--- src/rtl/vga_timing_core_if.sv ---
// vga_timing_core_if: video timing bus between the raster generator and the video generator
// Optional macro VGA_FRAME_CNT_EN adds the 16-bit frame_cnt signal.
// Ports (master = timing core):
//   pix_en, run                       : core inputs (pixel enable, run/halt request)
//   x, y                              : raw pixel column / line counters
//   active, sof, sol                  : undelayed visible flag and start strobes
//   hsync, vsync, blank_b, sync_b     : sync/blank strobes delayed by PIPE pixels
//   frame_cnt                         : frame counter (VGA_FRAME_CNT_EN only)
interface vga_timing_core_if #(parameter int CW = 10);
  logic pix_en;
  logic run;
  logic [CW-1:0] x;
  logic [CW-1:0] y;
  logic active;
  logic hsync;
  logic vsync;
  logic blank_b;
  logic sync_b;
  logic sof;
  logic sol;
`ifdef VGA_FRAME_CNT_EN
  logic [15:0] frame_cnt;
  modport master (input pix_en, run,
                  output x, y, active, hsync, vsync, blank_b, sync_b, sof, sol, frame_cnt);
  modport slave  (output pix_en, run,
                  input x, y, active, hsync, vsync, blank_b, sync_b, sof, sol, frame_cnt);
`else
  modport master (input pix_en, run,
                  output x, y, active, hsync, vsync, blank_b, sync_b, sof, sol);
  modport slave  (output pix_en, run,
                  input x, y, active, hsync, vsync, blank_b, sync_b, sof, sol);
`endif
endinterface

--- src/rtl/vga_timing_core.sv ---
// vga_timing_core: parametrised VGA raster timing generator with pixel enable, run/halt and delayed sync/blank
// Optional macro VGA_FRAME_CNT_EN adds a 16-bit frame counter on bus.frame_cnt.
// Ports:
//   clk   : single clock, rising edge
//   rst_n : synchronous active-low reset
//   bus   : vga_timing_core_if.master (pix_en/run in; x, y, active, hsync, vsync,
//           blank_b, sync_b, sof, sol, [frame_cnt] out)
module vga_timing_core #(
  parameter int H_ACTIVE = 640,
  parameter int H_FP     = 16,
  parameter int H_SYNC   = 96,
  parameter int H_BP     = 48,
  parameter int V_ACTIVE = 480,
  parameter int V_FP     = 10,
  parameter int V_SYNC   = 2,
  parameter int V_BP     = 33,
  parameter bit HS_POL   = 1'b0,
  parameter bit VS_POL   = 1'b0,
  parameter int PIPE     = 2,
  parameter int CW       = 10
) (
  input logic clk,
  input logic rst_n,
  vga_timing_core_if.master bus
);
  localparam int H_TOTAL = H_ACTIVE + H_FP + H_SYNC + H_BP;
  localparam int V_TOTAL = V_ACTIVE + V_FP + V_SYNC + V_BP;
  // One extra bit so a sync pulse ending exactly at H_TOTAL/V_TOTAL still fits.
  localparam logic [CW:0] H_LAST = (CW+1)'(H_TOTAL - 1);
  localparam logic [CW:0] H_VIS  = (CW+1)'(H_ACTIVE);
  localparam logic [CW:0] H_SS   = (CW+1)'(H_ACTIVE + H_FP);
  localparam logic [CW:0] H_SE   = (CW+1)'(H_ACTIVE + H_FP + H_SYNC);
  localparam logic [CW:0] V_LAST = (CW+1)'(V_TOTAL - 1);
  localparam logic [CW:0] V_VIS  = (CW+1)'(V_ACTIVE);
  localparam logic [CW:0] V_SS   = (CW+1)'(V_ACTIVE + V_FP);
  localparam logic [CW:0] V_SE   = (CW+1)'(V_ACTIVE + V_FP + V_SYNC);
  // Stage layout {hsync, vsync, blank_b, sync_b}; IDLE is the inactive pattern.
  localparam logic [3:0] IDLE = {~HS_POL, ~VS_POL, 1'b0, 1'b1};
  typedef enum logic {RUN, HALT} state_t;
  state_t state, state_n;
  logic [CW-1:0] h, v, h_n, v_n;
  logic [CW:0] hx, vx;
  logic running, h_end, v_end, vis, hs_on, vs_on;
  logic [3:0] raw, out;
  assign hx = {1'b0, h};
  assign vx = {1'b0, v};
  always_comb begin
    running = state == RUN && rst_n;
    h_end = hx == H_LAST;
    v_end = vx == V_LAST;
    vis = running && hx < H_VIS && vx < V_VIS;
    hs_on = running && hx >= H_SS && hx < H_SE;
    vs_on = running && vx >= V_SS && vx < V_SE;
    raw = {hs_on ? HS_POL : ~HS_POL, vs_on ? VS_POL : ~VS_POL, vis, ~(hs_on | vs_on)};
  end
  // run is only honoured at the last pixel of a frame; the counters wrap to (0,0)
  // on that same edge, so HALT always parks them at the origin.
  always_comb begin
    state_n = state;
    h_n = h;
    v_n = v;
    if (state == HALT)
      state_n = bus.run ? RUN : HALT;
    else if (bus.pix_en) begin
      h_n = h_end ? '0 : h + CW'(1);
      v_n = !h_end ? v : v_end ? '0 : v + CW'(1);
      state_n = (h_end && v_end && !bus.run) ? HALT : RUN;
    end
  end
  always_ff @(posedge clk)
    if (!rst_n) begin
      state <= bus.run ? RUN : HALT;
      h <= '0;
      v <= '0;
    end else begin
      state <= state_n;
      h <= h_n;
      v <= v_n;
    end
  if (PIPE == 0) begin : g_direct
    assign out = raw;
  end else begin : g_pipe
    logic [3:0] sr [PIPE];
    always_ff @(posedge clk)
      if (!rst_n) begin
        for (int i = 0; i < PIPE; i++) sr[i] <= IDLE;
      end else if (bus.pix_en) begin
        sr[0] <= raw;
        for (int i = 1; i < PIPE; i++) sr[i] <= sr[i-1];
      end
    assign out = sr[PIPE-1];
  end
`ifdef VGA_FRAME_CNT_EN
  logic [15:0] fcnt;
  // Counts completed frames only; the wrap that enters HALT (run=0) is not counted.
  always_ff @(posedge clk)
    if (!rst_n) fcnt <= '0;
    else if (running && bus.pix_en && h_end && v_end && bus.run) fcnt <= fcnt + 16'd1;
  assign bus.frame_cnt = fcnt;
`endif
  assign bus.x = h;
  assign bus.y = v;
  assign bus.active = vis;
  assign {bus.hsync, bus.vsync, bus.blank_b, bus.sync_b} = out;
  assign bus.sof = running && bus.pix_en && h == '0 && v == '0;
  assign bus.sol = running && bus.pix_en && h == '0 && vx < V_VIS;
endmodule

--- src/flat_wrapper.sv ---
// flat-port wrapper written by rule: the top's interface ports become plain ports
module vga_timing_core_flat 
#(
  parameter int H_ACTIVE = 640,
  parameter int H_FP     = 16,
  parameter int H_SYNC   = 96,
  parameter int H_BP     = 48,
  parameter int V_ACTIVE = 480,
  parameter int V_FP     = 10,
  parameter int V_SYNC   = 2,
  parameter int V_BP     = 33,
  parameter bit HS_POL   = 1'b0,
  parameter bit VS_POL   = 1'b0,
  parameter int PIPE     = 2,
  parameter int CW       = 10
)
  (clk, rst_n, bus_pix_en, bus_run, bus_x, bus_y, bus_active, bus_hsync, bus_vsync, bus_blank_b, bus_sync_b, bus_sof, bus_sol);
  vga_timing_core_if #(.CW(CW)) bus_i ();
  input logic clk;
  input logic rst_n;
  input wire logic [$bits(bus_i.pix_en)-1:0] bus_pix_en;
  input wire logic [$bits(bus_i.run)-1:0] bus_run;
  output wire logic [$bits(bus_i.x)-1:0] bus_x;
  output wire logic [$bits(bus_i.y)-1:0] bus_y;
  output wire logic [$bits(bus_i.active)-1:0] bus_active;
  output wire logic [$bits(bus_i.hsync)-1:0] bus_hsync;
  output wire logic [$bits(bus_i.vsync)-1:0] bus_vsync;
  output wire logic [$bits(bus_i.blank_b)-1:0] bus_blank_b;
  output wire logic [$bits(bus_i.sync_b)-1:0] bus_sync_b;
  output wire logic [$bits(bus_i.sof)-1:0] bus_sof;
  output wire logic [$bits(bus_i.sol)-1:0] bus_sol;
  assign bus_i.pix_en = bus_pix_en;
  assign bus_i.run = bus_run;
  assign bus_x = bus_i.x;
  assign bus_y = bus_i.y;
  assign bus_active = bus_i.active;
  assign bus_hsync = bus_i.hsync;
  assign bus_vsync = bus_i.vsync;
  assign bus_blank_b = bus_i.blank_b;
  assign bus_sync_b = bus_i.sync_b;
  assign bus_sof = bus_i.sof;
  assign bus_sol = bus_i.sol;
  vga_timing_core #(.H_ACTIVE(H_ACTIVE), .H_FP(H_FP), .H_SYNC(H_SYNC), .H_BP(H_BP), .V_ACTIVE(V_ACTIVE), .V_FP(V_FP), .V_SYNC(V_SYNC), .V_BP(V_BP), .HS_POL(HS_POL), .VS_POL(VS_POL), .PIPE(PIPE), .CW(CW)) u_core (.clk(clk), .rst_n(rst_n), .bus(bus_i));
endmodule
--- config.mk ---
export PLATFORM = asap7
export DESIGN_NAME = vga_timing_core_flat
export DESIGN_NICKNAME = d
export VERILOG_FILES = /design/src/rtl/vga_timing_core_if.sv /design/src/rtl/vga_timing_core.sv /design/src/flat_wrapper.sv
export SDC_FILE = /design/constraint.sdc
export NUM_CORES = 1
export LEC_CHECK = 0
export BUFFER_PORTS_ARGS = -buffer_cell BUFx2_ASAP7_75t_R
export CAP_MARGIN = 20
export CORE_ASPECT_RATIO = 0.5
export CORE_MARGIN = 0.75
export CORE_UTILIZATION = 40
export CORNER = WC
export CTS_BUF_LIST = BUFx4_ASAP7_75t_R
export CTS_CLUSTER_SIZE = 25
export DETAILED_ROUTE_END_ITERATION = 8
export SYNTH_ARGS = -nofsm -noshare
export SYNTH_HDL_FRONTEND = slang
export SYNTH_SLANG_ARGS = --single-unit
--- constraint.sdc ---
# times in ps, capacitances in fF
create_clock -name clk -period 340 [get_ports clk]
set_input_delay 0 -clock clk [delete_from_list [all_inputs] [get_ports clk]]
set_output_delay 0 -clock clk [all_outputs]
set_load 5 [all_outputs]
# Word-level counts from Yosys, hierarchy flattened
# Memories as Yosys holds them, arrays and structs flattened.
# Index checks and enable logic that the tools add are counted.
classes:
  n_addsub: 2
  n_mul: 0
  div: 0
  n_lt_le_gt_ge: 6
  n_eq_ne: 2
  shifts: 0
  n_mux: 15
  n_bitwise: 5
  n_reduce_logical: 18
op_table:
  columns: ["op", "count"]
  rows:
  - ["$add 10x1->10 const B", 2]
  - ["$eq 10x10->1 const B", 2]
  - ["$logic_not 10->1", 2]
  - ["$lt 10x10->1 const B", 2]
  - ["$lt 10x9->1 const B", 2]
  - ["$mux 10", 2]
  - ["$logic_and 1x1->1", 13]
  - ["$mux 1", 11]
  - ["$ge 10x10->1 const B", 1]
  - ["$ge 10x9->1 const B", 1]
  - ["$mux 4", 2]
  - ["$or 1x1->1", 3]
  - ["$reduce_and 3->1", 1]
  - ["$not 1->1", 2]
  - ["$reduce_and 2->1", 1]
  - ["$logic_not 1->1", 1]
totals:
  reg_bits: 21
  latchBits: 0
  ramBits: 8
  romBits: 0
  in_bits: 4
  output_inout_bits: 27
  wordCells: 52
  mem_count: 1
memory_table:
  columns: ["name", "depth", "width", "rd", "rd_ports_with_merged_regs", "write_ports", "line", "source"]
  rows:
  - ["u_core.g_pipe.sr", 2, 4, 2, 0, 2, "vga_timing_core.sv:83", "logic [3:0] sr [PIPE];"]

# Logic depth before layout (Yosys ltp)
# Gate-level depths: netlist (run 1).
depth:
  depth_word: 7
  depth_mapped: 7
  depth_no_buf: 4

# Worst setup path after synthesis (run 1)
# OpenSTA, ideal clock, no wires.
synth_timing:
  path_kind: "reg-to-reg"
  startpoint: "reg u_core.v[9], in the netlist u_core.bus.y[9]"
  endpoint: "mem u_core.g_pipe.sr[0][1]"
  setup_ps: 27.6
  arrival_ps: 357.8
  required_time_ps: 312.4
  path_slack_ps: -45.4
  path_stages_with_launch: 6
  path_buffers: 1
  synth_period_minus_slack_ps: 385.4
  cell_sequence: "DFFHQNx1 > INVx1 > OR3x1 > AND4x1 > OA211x2 > BUFx2"
synth_lines:
  columns: ["element", "line", "source"]
  rows:
  - ["start, declared", "vga_timing_core.sv:41", "logic [CW-1:0] h, v, h_n, v_n;"]
  - ["start signal, assigned", "vga_timing_core.sv:78", "v <= v_n;"]
  - ["end, declared", "vga_timing_core.sv:83", null]

# Worst setup path after layout (run 1)
layout_timing:
  startpoint: "reg u_core.h[9], in the netlist u_core.bus.x[9]"
  endpoint: "out bus_sof"
layout_via:
  elab_chain_cells: 3
layout_rtl:
  columns: ["element", "line", "source"]
  rows:
  - ["start, declared", "vga_timing_core.sv:41", null]
  - ["start signal, assigned", "vga_timing_core.sv:77", "h <= h_n;"]
  - ["$logic_not 10->1", "vga_timing_core.sv:105", "assign bus.sof = running && bus.pix_en && h == '0 && v == '0;"]
  - ["$logic_and 1x1->1 (2 in a row)", "vga_timing_core.sv:105", null]
  - ["end, declared", "flat_wrapper.sv:30", "output wire logic [$bits(bus_i.sof)-1:0] bus_sof;"]
# Every way passes these cells.

==> results.sh, run 1 <==
export IMPL_grt_pass1_wl_um=942
export IMPL_viasPerCell=6.57
export IMPL_fin_crit_ps=401
export IMPL_ioPinCount=31
export IMPL_root_buffer="BUFx4"
export IMPL_fin_area_um2=34.4
export IMPL_core_rowCount=20
export IMPL_fmax_mhz=2500
export IMPL_drc=0
export IMPL_crit_slowest_cell="DFFHQNx1"
export IMPL_crit_fanout=3
export IMPL_dr_wl_m4_um=48
export IMPL_finalCritPeriodShare_pct=118
export IMPL_synthesis_nets=206
export IMPL_ant_nets=0
export IMPL_drt_pass1_iter_count=3
export IMPL_ys_seq_elements=29
export IMPL_start_util_pct=40.8
export IMPL_cts_htree_levels=2
export IMPL_p_sw_share_pct=26.3
export IMPL_synth_area_leader_cell="DFFHQNx1"
export IMPL_drv_cap=0
export IMPL_ys_seq_area_share_pct=35.0
export IMPL_vdd_drop_max_mv=2.89
export IMPL_hpwlAfterDp_um=427
export IMPL_worstSetupPathType="reg -> out"
export IMPL_globalRouteOverflowTotal=0
export IMPL_drt_m2_wl_um=255
export IMPL_startpoint_type="flip-flop"
export IMPL_layout_setup_ws_ps=-60.6
export IMPL_first_iter_violations=32
export IMPL_nNetsFinal=299
export IMPL_clock_sinks=29
export IMPL_core_um2=59.2
export IMPL_cp_top_family="simple AND/OR/NAND/NOR gates"
export IMPL_clk_insertion_delay_late_ps=79
export IMPL_dieArea_um2=87.3
export IMPL_path_cells="BUFx3 -> AND5x2 -> AND5x2 -> AND5x2 -> BUFx6f"
export IMPL_slowest_delay_ps=88
export IMPL_power_frac_comb_pct=12.0
export IMPL_synth_top_area_share_pct=35.0
export IMPL_synthCells=202
export IMPL_grt_pass1_vias=2096
export IMPL_final_common_cell="BUFx2"
export IMPL_path_buf_inv=2
export IMPL_clk_pin_slew_worst_paths_ps=32
export IMPL_diodes=0
export IMPL_p_seq_share_pct=53.0
export IMPL_setup_viol=17
export IMPL_gp_congestion=0.551
export IMPL_hold_viol=0
export IMPL_area_delta_synth_final_pct=42.3
export IMPL_intPower_uw=113
export IMPL_max_slew_worst_pin_slew_ps=94.0
export IMPL_status="finished with violations"
export IMPL_clk_path_buf_depth=2
export IMPL_vias=2209
export IMPL_grtUsageTotal_pct=8.53
export IMPL_die_w_um=12.5
export IMPL_crit_top_cell="AND5x2"
export IMPL_crit_path_end_kind="primary output"
export IMPL_powerDensity_nw_per_um2=4460
export IMPL_fin_hold_ws_ps=3.68
export IMPL_port_buffers=30
export IMPL_avgSynthCellArea_um2=0.120
export IMPL_cts_tree="done"
export IMPL_leakage_nw=524
export IMPL_p_clk_share_pct=35.0
export IMPL_grt_max_degree=19
export IMPL_drt_total_wl_um=590
export IMPL_final_cell_mix="BUFx2, DFFHQNx1, INVx1"
export IMPL_p_sw_uw=40.3
export IMPL_relSlewSlack_pct=70.6
export IMPL_worstPathArrival_ps=401
export IMPL_place_ws_ps=-23.6
export IMPL_crit_required_ps=340
export IMPL_wl_per_cell_um=1.76
export IMPL_rsz0062_at_grt="true"
export IMPL_route_m3_wl_um=270
export IMPL_synthArstFlopShare_pct=0
export IMPL_drive_gt1_share_pct=51.4
export IMPL_violations="setup timing"
export IMPL_fin_setup_tns_ps=-373
export IMPL_synth_ff_type="DFFHQNx1"
export IMPL_worst_clock_skew_ps=4.92
export IMPL_placed_area_um2=29.8
export IMPL_syn_area_um2=24.1
export IMPL_slew_violations=0
export IMPL_cts_made_buffers=5
export IMPL_hold_path_class="in -> reg"
export IMPL_synth_area_leaders="DFFHQNx1, AND2x2, NAND2x1, AND5x1, AO21x1"
export IMPL_fp_dieH_um=6.99
export IMPL_yosysUniqueCellTypes=25
export IMPL_yosysWarnings=1
==> worst reg2reg max path: cells and delay by family (launching register included) <==
family	cells	stage delay [ps]
DFF	1	88
AOI/OAI and AO/OA	1	15
and+or+nand+nor	3	230
buffers and inverters	1	36
==> synthesized netlist by cell type, drive strengths merged, types with 2 or more instances <==
cell and instances:
DFFHQN 29, NOR2 8, NAND2 16, XNOR2 2
AOI221 3, OAI21 3, OR4 6, AOI21 2
BUF 14, OA21 4, OR2 2, AND4 8
OR3 11, AND5 11, AO21 14, INV 28
OA211 6, AND3 10, AND2 17, OR5 5
==> worst paths after layout <==
kind,start,endpoint,slack [ps],depth (start not counted)
setup / recovery,u_core.bus.x[9],bus_sof,-61,5
hold / removal,bus_pix_en,u_core.g_pipe.sr[0][4],4,4
setup reg to reg,u_core.bus.x[9],u_core.bus.y[8],-49,5
hold reg to reg,u_core.g_pipe.sr[0][2],u_core.g_pipe.sr[0][2],80,1
==> layer usage <==
| metal | vias to the layer above | GRT usage, % | share of wire (%) |
|---|---|---|---|
| M7 | - | 0 | 0 |
| M6 | 0 | 0 | 0 |
| M2 | 1188 | 21.0 | 43 |
| M3 | 101 | 15.7 | 46 |
| M5 | 0 | 2.16 | 2.5 |
| M4 | 23 | 2.75 | 8.1 |
| M1 | 897 | - | - |
==> flip-flops by register name, indices dropped and copies added (netlist names) <==
register / count
u_core.bus.x: 10
u_core.bus.y: 10
u_core.g_pipe.sr: 8
u_core.state: 1
==> cells by family (layout without fill, tap and decap cells) <==
| family | count (synthesis) | after routing | synth area share, % |
|---|---|---|---|
| and+or+nand+nor | 94 | 94 | 36.8 |
| buffers and inverters | 42 | 136 | 10.1 |
| DFF | 29 | 29 | 35.0 |
| xor gates and xnor gates | 2 | 2 | 1.33 |
| AOI/OAI and AO/OA | 35 | 35 | 16.7 |
==> layout make-up <==
| cell class | instances | area [µm²] |
|---|---|---|
| fillers | 325 | 24.8 |
| multi-input cells | 131 | 14.7 |
| flip-flops and latches | 29 | 8.46 |
| repair buffers | 100 | 8.11 |
| inverters | 28 | 1.25 |
| well taps | 40 | 1.17 |
| clock buffers | 5 | 0.510 |
| clock inverters | 3 | 0.204 |
==> metrics by stage <==
stage / util [%] / std cells / power [mW]
CTS: 56.1 / 328 / 0.153
detailed placement: 50.3 / 301 / 0.0990
floorplan: - / 202 / 0.0954
global placement: 50.3 / 301 / 0.0990
global route: 58.1 / 336 / 0.158
finish: 58.1 / 336 / 0.153
==> power by group through the flow <==
stage               clock network, mW  logic [mW]  registers [mW]
floorplan                           0      0.0107          0.0847
global placement                    0      0.0143          0.0847
detailed placement                  0      0.0144          0.0846
CTS                            0.0541      0.0176          0.0814
global route                   0.0575      0.0191          0.0813
finish                         0.0537      0.0184          0.0813
==> repair_timing <==
action	in CTS	in global routing
hold buffers	7	0
setup buffers	12	10
cloned	0	0
pin swaps	22	20
resized for setup	35	14
setup endpoints to repair	19	19
hold endpoints to repair	6	0
(Power assumes the default switching activity.)
==> inputs of run 2 (changes only) <==
--- a/config.mk
+++ b/config.mk
@@ -14,6 +14,8 @@
 export CTS_BUF_LIST = BUFx4_ASAP7_75t_R
 export CTS_CLUSTER_SIZE = 25
 export DETAILED_ROUTE_END_ITERATION = 8
+export GPL_TIMING_DRIVEN = 0
+export SLEW_MARGIN = 5
 export SYNTH_ARGS = -nofsm -noshare
 export SYNTH_HDL_FRONTEND = slang
 export SYNTH_SLANG_ARGS = --single-unit
==> constraint.sdc (replaced) <==
# times in ps, capacitances in fF
create_clock -name clk -period 350 [get_ports clk]
set_input_delay 0 -clock clk [delete_from_list [all_inputs] [get_ports clk]]
set_output_delay 0 -clock clk [all_outputs]
set_load 5 [all_outputs]
==> run 2 against run 1 <==
Compared with the run above:
- the flow still finishes with violations (setup timing)
- first-iteration DRC count is 9.4% lower
- setup slack improved by 7.8 ps
- highest routed layer unchanged
- final cell count shrank 4.8%
- register-to-register slack better by 10 ps
==> results.sh, run 2 (synthesis gave the netlist of run 1 again) <==
export IMPL_powerDensity_nw_per_um2=4580
export IMPL_setup_viol=18
export IMPL_first_iter_violations=29
export IMPL_grt_max_degree=11
export IMPL_startpoint_type="flip-flop"
export IMPL_dieArea_um2=87.3
export IMPL_wl_per_cell_um=1.82
export IMPL_ant_nets=0
export IMPL_drv_cap=0
export IMPL_drive_gt1_share_pct=48.2
export IMPL_place_ws_ps=-47.1
export IMPL_hold_viol=0
export IMPL_grtUsageTotal_pct=8.24
export IMPL_worstPathArrival_ps=403
export IMPL_nNetsFinal=283
export IMPL_fin_hold_ws_ps=11.4
export IMPL_vias=2151
export IMPL_fin_crit_ps=403
export IMPL_die_w_um=12.5
export IMPL_final_cell_mix="BUFx2, DFFHQNx1, INVx1"
export IMPL_area_delta_synth_final_pct=35.6
export IMPL_gp_congestion=0.542
export IMPL_drt_pass1_iter_count=2
export IMPL_crit_top_cell="AND5x2"
export IMPL_placed_area_um2=27.8
export IMPL_min_delay_start="bus_pix_en"
export IMPL_cp_top_family="simple AND/OR/NAND/NOR gates"
export IMPL_clk_pin_slew_worst_paths_ps=31
export IMPL_worst_clock_skew_ps=4.84
export IMPL_worstSetupPathType="reg -> out"
export IMPL_hpwlAfterDp_um=397
export IMPL_leakage_nw=480
export IMPL_r2r_start="u_core.bus.x[8]"
export IMPL_relSlewSlack_pct=71.0
export IMPL_ioPinCount=31
export IMPL_cts_made_buffers=5
export IMPL_clock_sinks=29
export IMPL_fin_area_um2=32.7
export IMPL_drt_total_wl_um=582
export IMPL_clk_path_buf_depth=2
export IMPL_viasPerCell=6.72
export IMPL_fmax_mhz=2480
export IMPL_core_rowCount=20
export IMPL_r2r_worst_path_cells=5
export IMPL_fin_setup_tns_ps=-379
export IMPL_min_path_cells=5
export IMPL_violations="setup timing"
export IMPL_cts_htree_levels=2
export IMPL_max_slew_worst_pin_slew_ps=92.8
export IMPL_status="finished with violations"
export IMPL_core_um2=59.2
export IMPL_grt_pass1_wl_um=901
export IMPL_crit_slowest_cell="DFFHQNx1"
export IMPL_rrSetupSlack_ps=-39
export IMPL_crit_path_end_kind="primary output"
export IMPL_hold_path_class="in -> reg"
export IMPL_path_cells="AND3x4 -> AND5x2 -> AND5x2 -> AND5x2 -> BUFx6f"
export IMPL_diodes=0
export IMPL_root_buffer="BUFx4"
export IMPL_final_core_util_pct=55.3
export IMPL_fin_cells=320
export IMPL_start_util_pct=40.8
export IMPL_hold_path_end="u_core.g_pipe.sr[0][6]"
export IMPL_dpl_cell_count=271
export IMPL_grt_pass1_vias=1945
export IMPL_crit_fanout=2
export IMPL_r2r_end="u_core.bus.y[8]"
export IMPL_slew_violations=0
export IMPL_crit_required_ps=350
export IMPL_final_common_cell="BUFx2"
export IMPL_rsz0062_at_grt="true"
export IMPL_fp_dieH_um=6.99
export IMPL_path_buf_inv=1
export IMPL_finalCritPeriodShare_pct=115
export IMPL_vdd_drop_max_mv=4.24
export IMPL_clk_insertion_delay_late_ps=77
export IMPL_port_buffers=29
export IMPL_drc=0
export IMPL_power_total_uw=150
export IMPL_cts_tree="done"
export IMPL_layout_setup_ws_ps=-52.7
export IMPL_globalRouteOverflowTotal=0
export IMPL_slowest_delay_ps=92
==> run 2: cell type report <==
type,instances,area (µm²)
inverters,28,1.27
flip-flops and latches,29,8.46
well taps,40,1.17
repair buffers,74,5.77
multi-input cells,131,14.4
plain buffers,10,0.889
fillers,321,26.5
clock buffers,6,0.612
clock inverters,2,0.131
==> run 2: layer usage <==
layer  global-route usage, %  routed length, µm  vias to the layer above
M1                         -                  -                      865
M2                      19.9                250                     1168
M3                      14.9                266                       93
M4                      3.35                 48                       25
M5                      2.26                 17                        0
M6                         0                  0                        0
M7                         0                  0                        -
==> run 2: worst max path at each step <==
| stage | start | endpoint | slack, ps | depth (start not counted) |
|---|---|---|---|---|
| 6_report | u_core.bus.x[6] | bus_sof | -53 | 5 |
| 5_1_grt | u_core.state | bus_sof | -63 | 5 |
| 4_1_cts | u_core.bus.x[7] | bus_sof | -72 | 6 |
| 3_5_place_dp | u_core.bus.x[6] | bus_sof | -47 | 5 |
| 3_3_place_gp | u_core.bus.x[6] | bus_sof | -48 | 5 |
| 2_1_floorplan | u_core.bus.x[3] | u_core.bus.y[2] | -31 | 5 |
==> run 2: power by group <==
| group | internal (mW) | switching [mW] |
|---|---|---|
| Clock | 0.0256 | 0.0278 |
| Combinational | 0.00826 | 0.00864 |
| Sequential | 0.0782 | 0.00101 |
==> run 2: tightest hold or removal path: stages <==
cell	delay [ps]
BUFx2	19
BUFx3	30
AND2x2	31
AO21x1	20
NAND2x1	10
==> run 2: what timing repair did <==
action | 4_1_cts | 5_1_grt
gates resized for setup | 15 | 13
pin swaps | 7 | 16
setup buffers | 18 | 21
hold buffers | 7 | 0
setup endpoints to repair | 19 | 19
endpoints found under the hold margin | 5 | 0
==> inputs of run 3 (changes only) <==
--- a/config.mk
+++ b/config.mk
@@ -15,6 +15,7 @@
 export CTS_CLUSTER_SIZE = 25
 export DETAILED_ROUTE_END_ITERATION = 8
 export GPL_TIMING_DRIVEN = 0
+export PLACE_DENSITY = 0.7
 export SLEW_MARGIN = 5
 export SYNTH_ARGS = -nofsm -noshare
 export SYNTH_HDL_FRONTEND = slang
==> run 3 against run 2 <==
Compared with the run above:
- global-route usage rose by 0.14 points
- the run still ends with setup timing unresolved
- critical path depth rose by 1
- count of clock-buffer cells in the layout fell by 1
==> results.sh, run 3 (synthesis gave the netlist of run 1 again) <==
export IMPL_wl_per_cell_um=1.82
export IMPL_crit_required_ps=350
export IMPL_r2r_start="u_core.bus.x[4]"
export IMPL_gp_congestion=0.594
export IMPL_grt_max_degree=11
export IMPL_fin_setup_tns_ps=-335
export IMPL_layout_setup_ws_ps=-58.8
export IMPL_route_m3_wl_um=271
export IMPL_nNetsFinal=282
export IMPL_startpoint_type="flip-flop"
export IMPL_diodes=0
export IMPL_hold_viol=0
export IMPL_multi_input_area_um2=14.4
export IMPL_first_iter_violations=49
export IMPL_min_path_cells=5
export IMPL_fp_dieH_um=6.99
export IMPL_drt_total_wl_um=582
export IMPL_port_buffers=29
export IMPL_ant_nets=0
export IMPL_fin_crit_ps=409
export IMPL_leakage_nw=491
export IMPL_grt_pass1_wl_um=926
export IMPL_drt_pass1_iter_count=2
export IMPL_grt_pass1_vias=2031
export IMPL_cts_made_buffers=5
export IMPL_status="finished with violations"
export IMPL_area_delta_synth_final_pct=36.5
export IMPL_p_clk_share_pct=35.0
export IMPL_drive_gt1_share_pct=49.1
export IMPL_fmax_mhz=2450
export IMPL_max_slew_worst_pin_slew_ps=96.4
export IMPL_intPower_uw=110
export IMPL_hold_path_end="u_core.g_pipe.sr[0][4]"
export IMPL_violations="setup timing"
export IMPL_powerDensity_nw_per_um2=4550
export IMPL_slew_violations=0
export IMPL_relSlewSlack_pct=69.9
export IMPL_power_frac_comb_pct=12.3
export IMPL_globalRouteOverflowTotal=0
export IMPL_grtUsageTotal_pct=8.37
export IMPL_finalCritPeriodShare_pct=117
export IMPL_dieArea_um2=87.3
export IMPL_final_cell_mix="BUFx2, DFFHQNx1, INVx1"
export IMPL_p_sw_share_pct=26.5
export IMPL_place_ws_ps=-47.4
export IMPL_drt_m2_wl_um=235
export IMPL_viasPerCell=7.14
export IMPL_crit_fanout=2
export IMPL_drv_cap=0
export IMPL_r2r_worst_path_cells=5
export IMPL_die_w_um=12.5
export IMPL_rrSetupSlack_ps=-31
export IMPL_routed_top_layer="M5"
export IMPL_core_um2=59.2
export IMPL_worstPathArrival_ps=409
export IMPL_start_util_pct=40.8
export IMPL_rsz0062_at_grt="true"
export IMPL_core_rowCount=20
export IMPL_clk_insertion_delay_late_ps=79
export IMPL_r2r_end="u_core.bus.y[8]"
export IMPL_cts_tree="done"
export IMPL_dr_wl_m4_um=57
export IMPL_worstSetupPathType="reg -> out"
export IMPL_min_delay_start="bus_pix_en"
export IMPL_power_total_uw=150
export IMPL_hold_path_class="in -> reg"
export IMPL_clk_pin_slew_worst_paths_ps=34
export IMPL_fillCellCount=300
export IMPL_p_sw_uw=39.8
export IMPL_cts_htree_levels=2
export IMPL_ioPinCount=31
export IMPL_crit_path_end_kind="primary output"
export IMPL_clk_path_buf_depth=2
export IMPL_worst_clock_skew_ps=5.46
export IMPL_setup_viol=16
export IMPL_hpwlAfterDp_um=389
export IMPL_p_seq_share_pct=52.8
export IMPL_clock_sinks=29
export IMPL_vdd_drop_max_mv=2.87
export IMPL_root_buffer="BUFx4"
export IMPL_final_common_cell="BUFx2"
export IMPL_vias=2279
export IMPL_drc=0
export IMPL_final_core_util_pct=55.7
export IMPL_regArea_um2=8.46
[run 3: cell types whose count changed in the layout (fill, tap and decap cells not counted), sizes merged]
cell,before,now
BUF,90,88
INV,30,31
[run 3: power by group through the flow]
stage	registers, mW	clock network (mW)	logic, mW
3_5_place_dp	0.0825	0	0.0132
5_1_grt	0.0792	0.0547	0.0190
6_report	0.0792	0.0525	0.0184
4_1_cts	0.0792	0.0520	0.0171
2_1_floorplan	0.0823	0	0.0104
3_3_place_gp	0.0824	0	0.0131
[run 3: routing by layer]
layer	vias up	global-route usage (%)
M3	177	16.0
M7	-	0
M5	0	2.61
M6	0	0
M2	1203	20.0
M4	36	2.23
M1	863	-
[run 3: critical path, cell delays in order, from the launching register on]
cell      delay [ps]
DFFHQNx1          83
BUFx6f            29
AND3x4            36
AND5x2            48
AND5x2            52
AND5x2            51
BUFx6f            30
[run 3: area by class of cell]
type | count | share of cell area, %
tap | 40 | 3.54
timing repair buffer | 72 | 17.6
clock buffer | 5 | 1.55
inverter | 28 | 3.94
clock inverter | 3 | 0.619
sequential | 29 | 25.7
buffer | 11 | 3.23
multi-input combinational | 131 | 43.8
[run 3: stage by stage]
step,hold WS [ps],area [µm²],std cells
floorplan,-8.68,24.5,202
global placement,15.7,27.8,271
detailed placement,16.2,27.8,271
CTS,8.46,32.4,312
global route,11.5,33.0,319
finish,8.25,33.0,319
[run 3: worst max path at each step]
stage	endpoint	from	cells past startpoint	slack [ps]
global route	bus_sof	u_core.bus.x[5]	6	-67
CTS	bus_sof	u_core.state	5	-62
global placement	bus_sof	u_core.bus.x[6]	5	-45
detailed placement	bus_sof	u_core.bus.x[6]	5	-47
floorplan	u_core.bus.y[2]	u_core.bus.x[3]	5	-31
finish	bus_sof	u_core.bus.x[5]	6	-59
[run 3: what timing repair did]
item,CTS,global route
pin swaps,15,15
hold buffers,7,0
resized for setup,27,11
hold endpoints to repair,4,0
endpoints found under the setup margin,18,21
setup buffers,27,10
